`src/rtl/lsu_pkg.sv`:
```
`default_nettype none
// ============================================================================
// Module      : lsu_pkg
// Description : Shared opcodes, func3 encodings, FSM states and error codes
//               for the load/store unit.
// Revision    : 1.0 - initial release
// ============================================================================
package lsu_pkg;

   // Major opcodes handled by the LSU
   localparam logic [6:0] c_op_l = 7'b0000011;
   localparam logic [6:0] c_op_s = 7'b0100011;

   // func3 encodings (stores reuse the B/H/W codes)
   localparam logic [2:0] c_f3_b  = 3'b000;
   localparam logic [2:0] c_f3_h  = 3'b001;
   localparam logic [2:0] c_f3_w  = 3'b010;
   localparam logic [2:0] c_f3_bu = 3'b100;
   localparam logic [2:0] c_f3_hu = 3'b101;

   // err_code values
   localparam logic [1:0] c_err_none    = 2'd0;
   localparam logic [1:0] c_err_align   = 2'd1;
   localparam logic [1:0] c_err_timeout = 2'd2;

   typedef enum logic [1:0] {
      c_st_idle = 2'd0,
      c_st_req  = 2'd1,
      c_st_wait = 2'd2,
      c_st_done = 2'd3
   } lsu_state_t;

   // True when func3 names a width that exists for the given access type
   function automatic logic f3_legal(input logic is_store, input logic [2:0] f3);
      logic ok;
      if (is_store)
         ok = (f3 == c_f3_b) || (f3 == c_f3_h) || (f3 == c_f3_w);
      else
         ok = (f3 == c_f3_b) || (f3 == c_f3_h) || (f3 == c_f3_w) ||
              (f3 == c_f3_bu) || (f3 == c_f3_hu);
      return ok;
   endfunction

endpackage
`default_nettype wire

```
`src/rtl/lsu_align.sv`:
```
`default_nettype none
// ============================================================================
// Module      : lsu_align
// Description : Combinational lane steering: store byte enables and data
//               replication, load shift/extension and alignment check.
// Revision    : 1.0 - initial release
// ============================================================================
module lsu_align
   import lsu_pkg::*;
(
   input  logic [2:0]  func3,
   input  logic [1:0]  addr_lo,
   input  logic [31:0] rs2,
   input  logic [31:0] rdata,
   output logic [3:0]  be,
   output logic [31:0] wdata,
   output logic [31:0] ldata,
   output logic        misaligned
);

   logic [31:0] w_shifted;

   // Store lanes and alignment follow the access width in func3[1:0]
   always_comb begin
      be         = 4'b0000;
      wdata      = 32'h0;
      misaligned = 1'b0;
      case (func3[1:0])
         2'b00: begin
            be    = 4'b0001 << addr_lo;
            wdata = {4{rs2[7:0]}};
         end
         2'b01: begin
            be         = 4'b0011 << addr_lo;
            wdata      = {2{rs2[15:0]}};
            misaligned = addr_lo[0];
         end
         2'b10: begin
            be         = 4'b1111;
            wdata      = rs2;
            misaligned = |addr_lo;
         end
         default: ;
      endcase
   end

   // Load data: bring the addressed byte/half to bit 0, then extend
   always_comb begin
      w_shifted = rdata >> {addr_lo, 3'b000};
      case (func3)
         c_f3_b:  ldata = {{24{w_shifted[7]}}, w_shifted[7:0]};
         c_f3_h:  ldata = {{16{w_shifted[15]}}, w_shifted[15:0]};
         c_f3_bu: ldata = {24'h0, w_shifted[7:0]};
         c_f3_hu: ldata = {16'h0, w_shifted[15:0]};
         default: ldata = w_shifted;
      endcase
   end

endmodule
`default_nettype wire

```
`src/rtl/lsu.sv`:
```
`default_nettype none
// ============================================================================
// Module      : lsu
// Description : Load/store unit. Accepts one OP_L/OP_S instruction at a time,
//               runs a req/gnt/rvalid transaction on the data-memory port and
//               returns extended load data or an error with a done pulse.
// Revision    : 1.0 - initial release
// ============================================================================
module lsu
   import lsu_pkg::*;
#(
   parameter int unsigned TIMEOUT_CYCLES = 255
) (
   input  logic        clk,
   input  logic        rst,
   input  logic        in_valid,
   output logic        in_ready,
   input  logic [6:0]  opcode,
   input  logic [2:0]  func3,
   input  logic [31:0] alu_out,
   input  logic [31:0] rs2_data,
   input  logic [4:0]  rd_idx,
   input  logic        flush,
   output logic        mem_req,
   output logic        mem_we,
   output logic [31:0] mem_addr,
   output logic [3:0]  mem_be,
   output logic [31:0] mem_wdata,
   input  logic        mem_gnt,
   input  logic        mem_rvalid,
   input  logic [31:0] mem_rdata,
   output logic        done,
   output logic        rd_we,
   output logic [4:0]  rd_addr,
   output logic [31:0] rd_data,
   output logic        err,
   output logic [1:0]  err_code
);

   // Last counter value before the timeout fires (counter starts at 0)
   localparam logic [15:0] c_tmo_last = 16'(TIMEOUT_CYCLES - 1);

   lsu_state_t  r_state;
   logic        r_in_ready;
   logic        r_is_store;
   logic [2:0]  r_func3;
   logic [1:0]  r_addr_lo;
   logic [4:0]  r_rd_idx;
   logic [15:0] r_cnt;
   logic        r_kill;
   logic        r_mem_req;
   logic        r_mem_we;
   logic [31:0] r_mem_addr;
   logic [3:0]  r_mem_be;
   logic [31:0] r_mem_wdata;
   logic        r_done;
   logic        r_rd_we;
   logic [31:0] r_rd_data;
   logic        r_err;
   logic [1:0]  r_err_code;

   logic        w_idle;
   logic        w_is_load;
   logic        w_is_store;
   logic        w_accept;
   logic        w_bad;
   logic        w_kill_wait;
   logic [2:0]  w_sel_f3;
   logic [1:0]  w_sel_lo;
   logic [3:0]  w_be;
   logic [31:0] w_wdata;
   logic [31:0] w_ldata;
   logic        w_misaligned;

   // In IDLE the aligner looks at the incoming instruction, afterwards at
   // the captured one (needed for load extension in WAIT)
   assign w_idle      = (r_state == c_st_idle);
   assign w_sel_f3    = w_idle ? func3 : r_func3;
   assign w_sel_lo    = w_idle ? alu_out[1:0] : r_addr_lo;
   assign w_is_load   = (opcode == c_op_l);
   assign w_is_store  = (opcode == c_op_s);
   assign w_accept    = in_valid && r_in_ready && !flush && (w_is_load || w_is_store);
   assign w_bad       = w_misaligned || !f3_legal(w_is_store, func3);
   assign w_kill_wait = r_kill || flush;

   lsu_align u_align (
      .func3      (w_sel_f3),
      .addr_lo    (w_sel_lo),
      .rs2        (rs2_data),
      .rdata      (mem_rdata),
      .be         (w_be),
      .wdata      (w_wdata),
      .ldata      (w_ldata),
      .misaligned (w_misaligned)
   );

   // Transaction FSM with registered outputs, capture registers and timeout
   always_ff @(posedge clk or posedge rst) begin
      if (rst) begin
         r_state     <= c_st_idle;
         r_in_ready  <= 1'b1;
         r_is_store  <= 1'b0;
         r_func3     <= 3'b000;
         r_addr_lo   <= 2'b00;
         r_rd_idx    <= 5'd0;
         r_cnt       <= 16'd0;
         r_kill      <= 1'b0;
         r_mem_req   <= 1'b0;
         r_mem_we    <= 1'b0;
         r_mem_addr  <= 32'h0;
         r_mem_be    <= 4'b0000;
         r_mem_wdata <= 32'h0;
         r_done      <= 1'b0;
         r_rd_we     <= 1'b0;
         r_rd_data   <= 32'h0;
         r_err       <= 1'b0;
         r_err_code  <= c_err_none;
      end else begin
         r_done  <= 1'b0;
         r_rd_we <= 1'b0;
         r_err   <= 1'b0;
         case (r_state)
            c_st_idle: begin
               r_kill <= 1'b0;
               if (w_accept) begin
                  r_in_ready <= 1'b0;
                  r_is_store <= w_is_store;
                  r_func3    <= func3;
                  r_addr_lo  <= alu_out[1:0];
                  r_rd_idx   <= rd_idx;
                  if (w_bad) begin
                     r_state    <= c_st_done;
                     r_done     <= 1'b1;
                     r_err      <= 1'b1;
                     r_err_code <= c_err_align;
                  end else begin
                     r_state     <= c_st_req;
                     r_mem_req   <= 1'b1;
                     r_mem_we    <= w_is_store;
                     r_mem_addr  <= {alu_out[31:2], 2'b00};
                     r_mem_be    <= w_is_store ? w_be : 4'b1111;
                     r_mem_wdata <= w_is_store ? w_wdata : 32'h0;
                  end
               end
            end
            c_st_req: begin
               if (mem_gnt || flush) begin
                  r_mem_req   <= 1'b0;
                  r_mem_we    <= 1'b0;
                  r_mem_addr  <= 32'h0;
                  r_mem_be    <= 4'b0000;
                  r_mem_wdata <= 32'h0;
               end
               if (mem_gnt) begin
                  // A flush alongside the grant cannot recall the request
                  r_kill <= flush;
                  if (r_is_store) begin
                     r_state    <= c_st_done;
                     r_done     <= 1'b1;
                     r_err_code <= c_err_none;
                  end else begin
                     r_state <= c_st_wait;
                     r_cnt   <= 16'd0;
                  end
               end else if (flush) begin
                  r_state    <= c_st_idle;
                  r_in_ready <= 1'b1;
               end
            end
            c_st_wait: begin
               r_kill <= w_kill_wait;
               if (mem_rvalid) begin
                  r_state    <= c_st_done;
                  r_done     <= 1'b1;
                  r_rd_data  <= w_ldata;
                  r_rd_we    <= !w_kill_wait && (r_rd_idx != 5'd0);
                  r_err_code <= c_err_none;
               end else if (r_cnt == c_tmo_last) begin
                  r_state    <= c_st_done;
                  r_done     <= 1'b1;
                  r_err      <= !w_kill_wait;
                  r_err_code <= w_kill_wait ? c_err_none : c_err_timeout;
               end else begin
                  r_cnt <= r_cnt + 16'd1;
               end
            end
            c_st_done: begin
               r_state    <= c_st_idle;
               r_in_ready <= 1'b1;
            end
            default: begin
               r_state    <= c_st_idle;
               r_in_ready <= 1'b1;
            end
         endcase
      end
   end

   assign in_ready  = r_in_ready;
   assign mem_req   = r_mem_req;
   assign mem_we    = r_mem_we;
   assign mem_addr  = r_mem_addr;
   assign mem_be    = r_mem_be;
   assign mem_wdata = r_mem_wdata;
   assign done      = r_done;
   // A flush during the DONE cycle itself still suppresses the writeback
   assign rd_we     = r_rd_we && !flush;
   assign err       = r_err && !flush;
   assign rd_addr   = r_rd_idx;
   assign rd_data   = r_rd_data;
   assign err_code  = r_err_code;

endmodule
`default_nettype wire

```
`config.mk`:
```
export PLATFORM = asap7
export DESIGN_NAME = lsu
export DESIGN_NICKNAME = d
export VERILOG_FILES = /design/src/rtl/lsu_pkg.sv /design/src/rtl/lsu_align.sv /design/src/rtl/lsu.sv
export SDC_FILE = /design/constraint.sdc
export NUM_CORES = 1
export LEC_CHECK = 0
export BUFFER_PORTS_ARGS = -buffer_cell BUFx2_ASAP7_75t_R
export CAP_MARGIN = 20
export CORE_MARGIN = 1
export CORE_UTILIZATION = 25
export CORNER = WC
export DETAILED_ROUTE_END_ITERATION = 6
export GPL_TIMING_DRIVEN = 0
export HOLD_SLACK_MARGIN = 5.0
export PLACE_DENSITY = 0.5
export SKIP_CTS_REPAIR_TIMING = 1
export SLEW_MARGIN = 25
export SYNTH_ARGS = -nofsm -noshare
export SYNTH_HDL_FRONTEND = slang
export SYNTH_SLANG_ARGS = --single-unit
```
`constraint.sdc`:
```
# times in ps, capacitances in fF
create_clock -name clk -period 1096 [get_ports clk]
set_input_delay 54.8 -clock clk [delete_from_list [all_inputs] [get_ports clk]]
set_output_delay 54.8 -clock clk [all_outputs]
set_load 5 [all_outputs]
```
After elaboration in Yosys (flattened, before gate mapping)
Cells that the tools add are included.
{ "totals": {"register_bits": 138, "word_cells": 151, "out_inout_bits": 113, "in_bits": 117} }
{ "classes": {"n_mux": 66, "n_addsub": 1, "n_shift": 3, "n_eq_ne": 28, "reduce_logical": 35} }
{ "op_table": {"columns": ["op", "count"], "rows": [
  ["$mux 32", 6],
  ["$pmux 32 s2", 2],
  ["$pmux 32 s4", 1],
  ["$pmux 32 s3", 1],
  ["$mux 16", 4],
  ["$pmux 16 s2", 1],
  ["$shr 32x5->32", 1],
  ["$mux 2", 14],
  ["$mux 1", 21],
  ["$ne 2x2->1 const B", 9],
  ["$add 16x1->16 const B", 1],
  ["$eq 16x8->1 const B", 1],
  ["$mux 4", 4],
  ["$eq 3x3->1 const B", 4],
  ["$pmux 4 s3", 1],
  ["$pmux 1 s3", 3],
  ["$logic_or 1x1->1", 8],
  ["$pmux 1 s2", 4],
  ["$pmux 2 s4", 1],
  ["$pmux 4 s2", 1],
  ["$reduce_and 4->1", 2],
  ["$eq 7x2->1 const B", 1],
  ["$eq 7x6->1 const B", 1],
  ["$eq 2x2->1 const B", 3],
  ["other kinds (21)", 38]
]} }

Longest topological paths before layout
Gate-level depths: netlist of the first run.
{ "logic_depth": {"word_depth": 11, "mapped_depth": 10, "depth_no_buf": 6} }

By module
A second synthesis of the first run with hierarchy kept.
{ "hier_totals": {"hier_cells": 965, "hier_area_um2": 123.624} }
{ "by_module_without_submodules": {"columns": ["mod", "cells_each", "n_inst", "area_each_um2"], "rows": [
  ["lsu", 760, 1, 103.766],
  ["lsu_align", 205, 1, 19.858]
]} }

Worst setup path before layout of the first run
No wires, ideal clock.
{ "synth_timing": {"kind": "register to register", "from": "register r_state[1]", "to": "register r_mem_wdata[8] (netlist: mem_wdata[8])", "t_arrival_ps": 509.0, "period_less_slack_ps": 542.3, "path_stages_with_launch": 10, "setup_ps": 33.3, "path_slack_ps": 553.7, "n_path_buf": 3, "required_ps": 1062.7, "cell_sequence": "DFFASRHQNx1 > AND2x4 > BUFx6f > NAND2x2 > AO22x1 > AOI211x1 > OAI21x1 > BUFx3 > AO32x1 > BUFx2"} }
{ "synth_between": {"elab_chain_len": 8, "word_cells_on_any_way": 20, "classes_between": "eq/ne (6); mux (8); reduce/logical (6)"} }
{ "synth_lines": {"columns": ["element", "line_no", "text"], "rows": [
  ["start: declaration", "lsu.sv:43", "lsu_state_t r_state;"],
  ["start signal: assignment", "lsu.sv:100", "r_state <= c_st_idle;"],
  ["start signal: assignment", "lsu.sv:132", "r_state <= c_st_done;"],
  ["start signal: assignment", "lsu.sv:137", "r_state <= c_st_req;"],
  ["$logic_not 2->1", "lsu.sv:77, lsu.sv:122", null],
  ["$mux 3", "lsu.sv:78", "assign w_sel_f3 = w_idle ? func3 : r_func3;"],
  ["$eq 2x2->1 (tied with other cells)", "lsu_align.sv:28", "case (func3[1:0])"],
  ["$pmux 32 s3", "lsu_align.sv:28", null],
  ["$mux 32", "lsu.sv:142", "r_mem_wdata <= w_is_store ? w_wdata : 32'h0;"],
  ["$mux 32", "lsu.sv:131", "if (w_bad) begin"],
  ["$mux 32", "lsu.sv:125", "if (w_accept) begin"],
  ["$pmux 32 s2", "lsu.sv:122", "case (r_state)"],
  ["end signal: assignment", "lsu.sv:142", null],
  ["end: declaration", "lsu.sv:55", "logic [31:0] r_mem_wdata;"]
]} }
Parallel ways exist; a longest one is shown, timed or not. The select of a mux whose other input is x is not followed.
A chain may end at the register's enable or synchronous reset.

Worst setup path in the final report of the first run
{ "layout_timing": {"from": "register r_state[0]", "to": "register r_mem_wdata[8] (netlist: mem_wdata[8])"} }
The elaborated chain is that of the path after synthesis.

==> impl_results.md, run 1 <==
- FF-to-FF Start: r_state[0]$_DFFE_PP0P_
- Setup violations, final: 0
- Slew HR: 40.4%
- # rows: a little under 80
- Worst vdd ir: 1.34 mV
- Yosys cell types: 33
- RePlAce Congestion: 0.548
- Share of cells above drive strength 1: 42.4%
- M2 WL: between 1000 and 1500 um
- Nets@finish: 1,476
- M3 wire len: about 1700 um
- Top sig layer: M5
- DR vias/cell: 6.70
- Sequential power share: around 25%
- TritonCTS clock tree: built
- Syn Std Cell Area: 113 um^2
- Synth warnings: 1
- Commonest non-fill, non-tap cells in the layout: BUFx2, DFFASRHQNx1, TIEHIx1, INVx1, AO21x1
- Clock sinks: ~140
- DRC: 0
- Most common cell after layout, fill and taps aside: BUFx2
- Root Buffer: BUFx4
- GR Overflow Total: 0
- Leakage power total: approximately 1700 nW
- Placeable core area: about 450 um^2
- Primary FF master, synth: DFFASRHQNx1
- Worst clock skew: 11.2 ps
- Mean area per synthesized cell: ~0.14 um^2
- Req. time, crit path: 1194 ps
- Clock Path Buffers: 2
- NetSw: ~0.21 mW
- Fin crit period: 682 ps
- RSZ-0062 raised after global routing: no
- Clock-pin slew on the worst setup and hold paths: 24 ps
- Status: completed
- H-tree Lvls: 4
- P_int: 0.284 mW
- Final Max Tran Viols: 0
- Post-DP Area: 142 um^2
- Pwr dens: 3130 nW/um^2
- Die height: 23.3 um
- Worst hold path type: input port to flop
- Startpoint Class: flop
- Final Cell Area: around 160 um^2
- Combinational fraction of design power: 50.4%
- Final Hold Vio Count: 0
- Seq cells post-synth: 136
- Post-Route WL: around 3700 um
- Initial Util: 25.3%
- Critical path class: flop to flop
- Fill cells: 2,238
- # diodes: 0
- Total GRT Usage: 7.99%
- Hold Startpoint: mem_rdata[25]
- Max-cap violations: 0
- CTS buffer count: 17
- Avg WL per Cell: 2.39 um
- First-pass GRT wire length: 5200 um
- Post-DRT Antenna Nets: 0
- Worst setup startpoint: r_state[0]$_DFFE_PP0P_
- DP HPWL: roughly 2800 um
- Io pins: 230
- Sw Share: 42.1%
- Die Width: 23.3 um
- M4 wire len: 407 um
- Tcrit/Tclk final: between 60% and 70%
- Clock share of power: 24.4%
- Post-Synthesis Cells: 824
- Vias in the first global route: 8,834
- DR vias: 10.2k
- Async set-reset flop share out of synthesis: 100%
- Slew at the pin closest to its max-slew limit: 191 ps
- First-pass DRT Iterations: 4
- F_max: between 1 and 1.5 GHz
- Sequential area share after synthesis: 45.6%
- Die area: about 540 um^2
- CP Max Fanout: 10
- Total power after layout: 0.493 mW
- I/O Buffers: 227
- Critical path arrival: 780 ps
- Iter 0 DRT Violations: 232
- Clk Latency, worst-skew pair: 136 ps
- Area growth syn-to-layout: 39.6%
- CP endpoint kind: flop
- Largest net degree at the start of global routing: 29
- Setup TNS: 0 ps
==> worst max-delay path: stages (launching register included) <==
cell and delay, ps:
DFFASRHQNx1 114, NAND2x2 46, NAND2x1 77, AO22x1 74
AOI211x1 98, OAI21x1 93, BUFx3 69, AO32x1 46
BUFx2 27
==> area by class of cell <==
class | instances | area (um^2) | area share, %
clock buffer | 24 | 4.68 | 2.97
clock inverter | 8 | 0.685 | 0.435
tie | 138 | 6.04 | 3.83
sequential | 136 | 51.6 | 32.7
multi-input combinational | 478 | 49.8 | 31.6
buffer | 77 | 5.76 | 3.65
timing repair buffer | 380 | 28.8 | 18.3
tap | 156 | 4.55 | 2.88
inverter | 131 | 5.77 | 3.66
==> power groups by stage <==
stage               clock [mW]  sequential, mW  combinational, mW
global route             0.128           0.125              0.261
detailed placement           0           0.126              0.240
CTS                      0.123           0.124              0.240
finish                   0.120           0.124              0.249
floorplan                    0           0.124              0.184
global placement             0           0.126              0.238
==> cell usage after synthesis, types with 11 or more instances <==
cell | instances | area (um^2)
AND3x1 | 61 | 5.34
AO21x1 | 76 | 6.65
AND2x2 | 25 | 2.19
AOI22x1 | 18 | 2.62
AND5x1 | 34 | 3.97
BUFx2 | 71 | 5.18
INVx1 | 131 | 5.73
NAND2x1 | 48 | 4.20
AO221x1 | 17 | 2.48
OA211x2 | 14 | 1.63
OR3x1 | 26 | 2.27
AO32x1 | 27 | 3.15
OR2x2 | 21 | 1.84
NOR2x1 | 11 | 0.962
OAI21x1 | 11 | 1.28
DFFASRHQNx1 | 136 | 51.6
AO22x1 | 35 | 4.59
OA21x2 | 23 | 2.35
==> cells by family (layout without fill, tap and decap cells) <==
group	count (synthesis)	after routing	synth area share [%]
other	2	138	0.0774
flip-flops	136	136	45.6
buffers and inverters	208	620	10.2
AO/OA/AOI/OAI	232	232	23.5
XOR/XNOR	5	5	0.710
AND/OR/NAND/NOR	241	241	19.9
==> final timing paths <==
| kind | endpoint | slack, ps | cells past startpoint |
|---|---|---|---|
| worst min register to register | mem_we$_DFFE_PP0P_ | 82 | 1 |
| worst max-delay path | mem_wdata[8]$_DFFE_PP0P_ | 414 | 8 |
| min in group asynchronous | mem_addr[19]$_DFFE_PP0P_ | 42 | 6 |
| max in group asynchronous | mem_wdata[15]$_DFFE_PP0P_ | 920 | 8 |
| worst min-delay path | rd_data[25]$_DFFE_PP0P_ | 17 | 5 |
| worst max register to register | mem_wdata[8]$_DFFE_PP0P_ | 414 | 8 |
==> layer usage <==
layer | GRT usage, % | vias to the layer above
M5 | 3.12 | 0
M7 | 0 | -
M4 | 4.05 | 154
M2 | 17.8 | 5648
M1 | - | 3818
M3 | 14.6 | 620
M6 | 0 | 0
==> sequential cells by signal, indices dropped and copies added, names as in the netlist, 2 cells and up <==
register   cells
rd_data       32
mem_addr      30
r_func3        3
rd_addr        5
r_addr_lo      2
mem_be         4
r_cnt         16
r_state        2
err_code       2
mem_wdata     32
==> metrics by stage <==
| step | setup WS (ps) | hold WS (ps) | util (%) | std cells |
|---|---|---|---|---|
| after floorplan | 214 | 63.3 | - | 960 |
| final | 414 | 17.3 | 35.3 | 1528 |
| after CTS | 414 | -66.3 | 32.9 | 1380 |
| after detailed placement | 424 | 83.6 | 31.7 | 1348 |
| after global routing | 385 | 5.06 | 35.3 | 1528 |
| after global placement | -100 | 83.1 | 31.3 | 1343 |
Note: power is estimated with default switching activity, not from simulation.
==> run 2, diff against run 1 <==
Settings changed: ABC_AREA set to 1, PLACE_DENSITY 0.5 to 0.51.
Clock period 1096 ps to 557 ps, I/O delays scaled along.
==> impl_results.md, run 2 <==
- Status: completed
- Clock share of power: 19.1% (-5.3 points)
- Post-Route WL: 3880 um (+6.0%)
- Non-Filler Instances: 1,867 (+22%)
- Clock-pin slew on the worst setup and hold paths: 19 ps (-5 ps)
- DR vias/cell: 6.10 (-9.0%)
- Placed Cells: 1,594 (+18%)
- Total power after layout: 1.62 mW (+230%)
- Mean area per synthesized cell: 0.126 um^2 (-8.3%)
- Synth warnings: 1 (unchanged)
- Seq cells post-synth: 136 (unchanged)
- First-pass GRT wire length: 5520 um (+6.1%)
- M3 wire len: 1800 um (+8.2%)
- Critical path arrival: 621 ps (-158 ps)
- Startpoint Class: flop
- Root Buffer: BUFx8
- CTS buffer count: 17 (unchanged)
- Commonest cells post-synth: NAND2x1, INVx1, DFFASRHQNx1
- Primary FF master, synth: DFFASRHQNx1
- Combinational fraction of design power: 62.5% (+12 points)
- Clock sinks: 136 (unchanged)
- Total GRT Usage: 7.30% (-0.69 points)
- # rows: 85 (+9.0%)
- DP HPWL: 2960 um (+4.8%)
- Tcrit/Tclk final: 97.0% (+35 points)
- DRC: 0 (unchanged)
- M4 wire len: 353 um (-13%)
- Die area: 628 um^2 (+16%)
- R2R setup slack: 17 ps (-397 ps)
- Pwr dens: 8600 nW/um^2 (+180%)
- Worst setup margin: 17.0 ps (-397 ps)
- Worst vdd ir: 2.09 mV (+56%)
- Io pins: 230 (unchanged)
- F_max: 1.85 GHz (+26%)
- Die Width: 25.1 um (+7.8%)
- Avg WL per Cell: 2.08 um (-13%)
- FF-to-FF Start: r_state[1]$_DFFE_PP0P_
- TritonCTS clock tree: built
- Leakage power total: 1970 nW (+15%)
- Yosys top cell by area: DFFASRHQNx1
- DR vias: 11.4k (+11%)
- Sequential area share after synthesis: 38.8% (-6.9 points)
- Most common cell on crit path: NAND2x2
- Critical path's slowest cell: DFFASRHQNx1
- First-pass DRT Iterations: 4 (unchanged)
- P_int: 0.818 mW (+190%)
- Fill cells: 2,682 (+20%)
- M2 WL: 1560 um (+10%)
- Sw Share: 49.4% (+7.3 points)
- Final Max Tran Viols: 0 (unchanged)
- Placeable core area: 528 um^2 (+18%)
- Syn Std Cell Area: 133 um^2 (+18%)
- Clk Latency, worst-skew pair: 119 ps (-17 ps)
- CP endpoint kind: flop
- Worst-path cell chain: BUFx6f -> AOI21x1 -> INVx2 -> NAND2x2 -> NAND2x2 -> NAND2x2 -> NAND2x2 -> AOI21x1 -> BUFx6f -> BUFx6f -> BUFx12f -> OAI21x1 -> NAND2x1
- Sequential power share: 18.3% (-6.8 points)
- Hold Startpoint: mem_rdata[20]
- Most common cell after layout, fill and taps aside: BUFx2
- Slew at the pin closest to its max-slew limit: 221 ps (+30.5 ps)
- Yosys cell types: 30 (-9.1%)
- Most common cell in the netlist: NAND2x1
- Worst clock skew: 8.97 ps (-2.20 ps)
- Dpl ws: -105 ps (-529 ps)
- Clock Path Buffers: 2 (unchanged)
- Die height: 25.1 um (+7.8%)
- Fin crit period: 540 ps (-142 ps)
- Initial Util: 25.2% (-0.094 points)
- Async set-reset flop share out of synthesis: 100% (unchanged)
- Area growth syn-to-layout: 41.8%
- NetSw: 0.801 mW (+290%)
- Nets@finish: 1,801 (+22%)
- Post-DRT Antenna Nets: 0 (unchanged)
- I/O Buffers: 227 (unchanged)
- RSZ-0062 raised after global routing: yes
- Critical path class: flop to flop
- Delay of the slowest critical-path stage: 98 ps (-16 ps)
- Commonest non-fill, non-tap cells in the layout: BUFx2, NAND2x1, INVx1, DFFASRHQNx1, TIEHIx1
- Slew HR: 30.9% (-9.5 points)
- Req. time, crit path: 638 ps (-556 ps)
- Setup violations, final: 0 (unchanged)
- Largest net degree at the start of global routing: 39 (+34%)
- RePlAce Congestion: 0.543 (-0.86%)
- H-tree Lvls: 4 (unchanged)
- Vias in the first global route: 9,747 (+10%)
- Synth area leaders: DFFASRHQNx1, NAND2x1, OAI21x1
- # diodes: 0 (unchanged)
- GR Overflow Total: 0 (unchanged)
- Top cell type's share of synthesized area: 38.8% (-6.9 points)
- Max-cap violations: 0 (unchanged)
- Share of cells above drive strength 1: 38.8% (-3.6 points)
- Worst setup startpoint: r_state[1]$_DFFE_PP0P_
- CP Max Fanout: 10 (unchanged)
- Final Hold Vio Count: 0 (unchanged)
- Worst hold path type: input port to flop
- Post-Synthesis Cells: 1,058 (+28%)
- Iter 0 DRT Violations: 146 (-37%)
[run 2: cell families after synthesis]
logic type	share of synthesized area (%)
xor gates and xnor gates	0.362
buffers and inverters	9.18
and+or+nand+nor	27.4
DFF	38.8
AOI/OAI and AO/OA	24.2
other	0.0658
[run 2: final cells by class]
class | count | area (um^2) | share of cell area (%)
Multi-Input combinational cell | 692 | 69.5 | 36.9
Sequential cell | 136 | 51.6 | 27.4
Timing Repair Buffer | 472 | 35.3 | 18.8
Inverter | 171 | 7.70 | 4.08
Tie cell | 138 | 6.04 | 3.20
Clock buffer | 20 | 5.92 | 3.14
Buffer | 56 | 5.32 | 2.82
Tap cell | 170 | 4.96 | 2.63
Clock inverter | 12 | 2.10 | 1.11
[run 2: path summary, 6_finish.rpt]
path / endpoint / depth (start not counted)
setup reg to reg: mem_wdata[4]$_DFFE_PP0P_ / 13
max in group asynchronous: mem_addr[24]$_DFFE_PP0P_ / 6
min in group asynchronous: mem_addr[13]$_DFFE_PP0P_ / 6
setup / recovery: mem_wdata[4]$_DFFE_PP0P_ / 13
hold / removal: rd_data[12]$_DFFE_PP0P_ / 6
hold reg to reg: rd_data[0]$_DFFE_PP0P_ / 1
[run 2: power by group through the flow]
stage / clock, mW / sequential [mW] / combinational [mW]
after CTS: 0.317 / 0.298 / 0.939
after floorplan: 0 / 0.300 / 0.752
final: 0.310 / 0.297 / 1.01
after detailed placement: 0 / 0.302 / 0.936
after global routing: 0.327 / 0.300 / 1.07
after global placement: 0 / 0.303 / 0.931
[run 2: critical path, delay by kind of cell, from the launching register on]
kind | cells | cell delay, ps
buffers and inverters | 5 | 180
AND/OR/NAND/NOR | 5 | 146
flip-flops | 1 | 98
AO/OA/AOI/OAI | 3 | 70
[run 2: layer usage]
metal,up-vias,GRT usage [%],part of all wire [%]
M1,4441,-,-
M2,6240,16.7,40
M3,563,13.6,46
M4,139,3.16,9.1
M5,0,2.52,4.3
M6,0,0,0
M7,-,0,0
[run 2: through the flow]
step | area (um^2) | utilization [%] | setup TNS [ps] | hold WS [ps]
finish | 188 | 35.7 | 0 | 5.04
floorplan | 139 | - | 0 | 38.4
global placement | 160 | 30.4 | -8496 | 64.0
global route | 188 | 35.7 | -2.37 | 5.21
CTS | 169 | 32.1 | -8534 | -72.5
detailed placement | 161 | 30.6 | -8271 | 61.0
==> run 3, diff against run 2 <==
Settings changed: CORE_ASPECT_RATIO set to 0.7.
==> impl_results.md, run 3 (same netlist as run 2, synthesis figures left out) <==
- Slew at the pin closest to its max-slew limit: 196 ps (-24.8 ps)
- First-pass GRT wire length: 5590 um (+1.4%)
- Hold Startpoint: rs2_data[14]
- F_max: 1.84 GHz (-0.91%)
- RePlAce Congestion: 0.554 (+2.1%)
- Startpoint Class: flop
- Placed Cells: 1,602 (+0.50%)
- Clock sinks: 136 (unchanged)
- Worst hold path type: input port to flop
- DRC: 0 (unchanged)
- R2R setup slack: 12 ps (-5 ps)
- Share of cells above drive strength 1: 38.6% (-0.15 points)
- # rows: 71 (-16%)
- Global-route M3 utilization: 12.6% (-0.97 points)
- Worst setup margin: 12.0 ps (-4.94 ps)
- DR vias/cell: 6.21 (+1.8%)
- Clock share of power: 18.5% (-0.6 points)
- Fin crit period: 545 ps (+4.94 ps)
- Critical path class: flop to flop
- Clock Path Buffers: 2 (unchanged)
- Critical path arrival: 647 ps (+26 ps)
- TritonCTS clock tree: built
- NetSw: 0.804 mW (+0.38%)
- M4 Usage GRT: 2.83% (-0.33 points)
- CTS buffer count: 17 (unchanged)
- Combinational fraction of design power: 63.1% (+0.6 points)
- Avg WL per Cell: 2.13 um (+2.6%)
- Sequential power share: 18.4% (about the same)
- Non-Filler Instances: 1,866 (-0.054%)
- Setup violations, final: 0 (unchanged)
- Nets@finish: 1,792 (-0.50%)
- Iter 0 DRT Violations: 141 (-3.4%)
- Status: completed
- Total GRT Usage: 7.31% (+0.0091 points)
- DP HPWL: 3000 um (+1.4%)
- Clk Latency, worst-skew pair: 117 ps (-2 ps)
- Root Buffer: BUFx8
- CP Max Fanout: 10 (unchanged)
- Clock-pin slew on the worst setup and hold paths: 20 ps (about the same)
- Reg-to-Reg End: mem_wdata[17]$_DFFE_PP0P_
- Sw Share: 49.6% (+0.24 points)
- Initial Util: 25.2% (+0.049 points)
- Die area: 629 um^2 (+0.24%)
- First-pass DRT Iterations: 3 (-1)
- Commonest non-fill, non-tap cells in the layout: BUFx2, NAND2x1, INVx1, DFFASRHQNx1, TIEHIx1
- Die height: 21.3 um (-15%)
- DR vias: 11.6k (+1.8%)
- Dpl ws: -107 ps (-1.56 ps)
- FF-to-FF Start: r_state[0]$_DFFE_PP0P_
- Hold Crit Depth: 6 (unchanged)
- Grt M2 use: 18.2% (+1.5 points)
- Post-DRT Antenna Nets: 0 (unchanged)
- Final Hold Vio Count: 0 (unchanged)
- P_int: 0.814 mW (-0.59%)
- Tcrit/Tclk final: 97.8% (+0.89 points)
- Post-Route WL: 3970 um (+2.5%)
- Slew HR: 38.7% (+7.8 points)
- Die Width: 29.6 um (+18%)
- I/O Buffers: 227 (unchanged)
- Largest net degree at the start of global routing: 40 (+2.6%)
- Final Max Tran Viols: 0 (unchanged)
- Length in cells of the worst reg-to-reg path: 10 (-3)
- Io pins: 230 (unchanged)
- Worst vdd ir: 3.30 mV (+58%)
- GR Overflow Total: 0 (unchanged)
- Busiest grt layer: M2
- Leakage power total: 1960 nW (-0.42%)
- Worst min-delay path endpoint: mem_wdata[30]$_DFFE_PP0P_
- Area growth syn-to-layout: 41.0%
- Worst clock skew: 9.21 ps (+0.243 ps)
- RSZ-0062 raised after global routing: yes
- Req. time, crit path: 659 ps (+21 ps)
- Pwr dens: 8640 nW/um^2 (+0.44%)
- H-tree Lvls: 4 (unchanged)
- CP endpoint kind: flop
- # diodes: 0 (unchanged)
- Vias in the first global route: 9,922 (+1.8%)
- Most common cell after layout, fill and taps aside: BUFx2
- Max-cap violations: 0 (unchanged)
- Placeable core area: 527 um^2 (-0.20%)
==> run 3: cell type report <==
cell class | count | area, um^2
Fill cell | 2701 | 339
Multi-Input combinational cell | 692 | 69.6
Sequential cell | 136 | 51.6
Timing Repair Buffer | 465 | 35.1
Inverter | 171 | 7.74
Tie cell | 138 | 6.04
Clock buffer | 21 | 5.83
Tap cell | 178 | 5.19
Buffer | 54 | 5.12
Clock inverter | 11 | 1.30
==> run 3: power groups by stage <==
stage	clock, mW	combinational (mW)	sequential [mW]
finish	0.299	1.02	0.298
global route	0.314	1.08	0.301
CTS	0.306	0.945	0.298
detailed placement	0	0.943	0.302
global placement	0	0.936	0.303
floorplan	0	0.752	0.300
==> run 3: routing by layer <==
metal | wire [um] | share of wire [%]
M7 | 0 | 0
M6 | 0 | 0
M5 | 162 | 4.1
M4 | 320 | 8.1
M3 | 1750 | 44
M2 | 1740 | 44
==> run 3: how the worst max path moves through the flow <==
stage / from / endpoint / slack [ps] / cells after the start
after floorplan: r_state[1]$_DFFE_PP0P_ / mem_addr[30]$_DFFE_PP0P_ / 0.7 / 12
after global placement: r_state[1]$_DFFE_PP0P_ / mem_addr[25]$_DFFE_PP0P_ / -104 / 9
after detailed placement: r_state[1]$_DFFE_PP0P_ / mem_addr[22]$_DFFE_PP0P_ / -107 / 11
after CTS: r_state[1]$_DFFE_PP0P_ / mem_addr[30]$_DFFE_PP0P_ / -112 / 11
after global routing: r_state[0]$_DFFE_PP0P_ / mem_addr[30]$_DFFE_PP0P_ / -4 / 11
final: r_state[0]$_DFFE_PP0P_ / mem_wdata[17]$_DFFE_PP0P_ / 12 / 10
==> run 3: per-stage QoR <==
| stage | total power, mW | area [um^2] | utilization, % | hold WS [ps] | setup TNS, ps |
|---|---|---|---|---|---|
| 5_1_grt | 1.69 | 187 | 35.6 | 4.58 | -44.6 |
| 6_report | 1.62 | 187 | 35.6 | 5.15 | 0 |
| 3_5_place_dp | 1.24 | 162 | 30.7 | 58.7 | -8285 |
| 2_1_floorplan | 1.05 | 139 | - | 38.4 | 0 |
| 3_3_place_gp | 1.24 | 161 | 30.5 | 64.4 | -8288 |
| 4_1_cts | 1.55 | 169 | 32.1 | -72.3 | -8826 |
==> run 3: critical path: stages, from the launching register on <==
cell         delay, ps
DFFASRHQNx1        116
BUFx6f              48
NAND3x1             62
NAND2x2             48
NAND2x1             47
INVx1               47
BUFx3               62
AOI22x1             32
NOR2x1              22
NAND2x1             28
NAND2x1             15
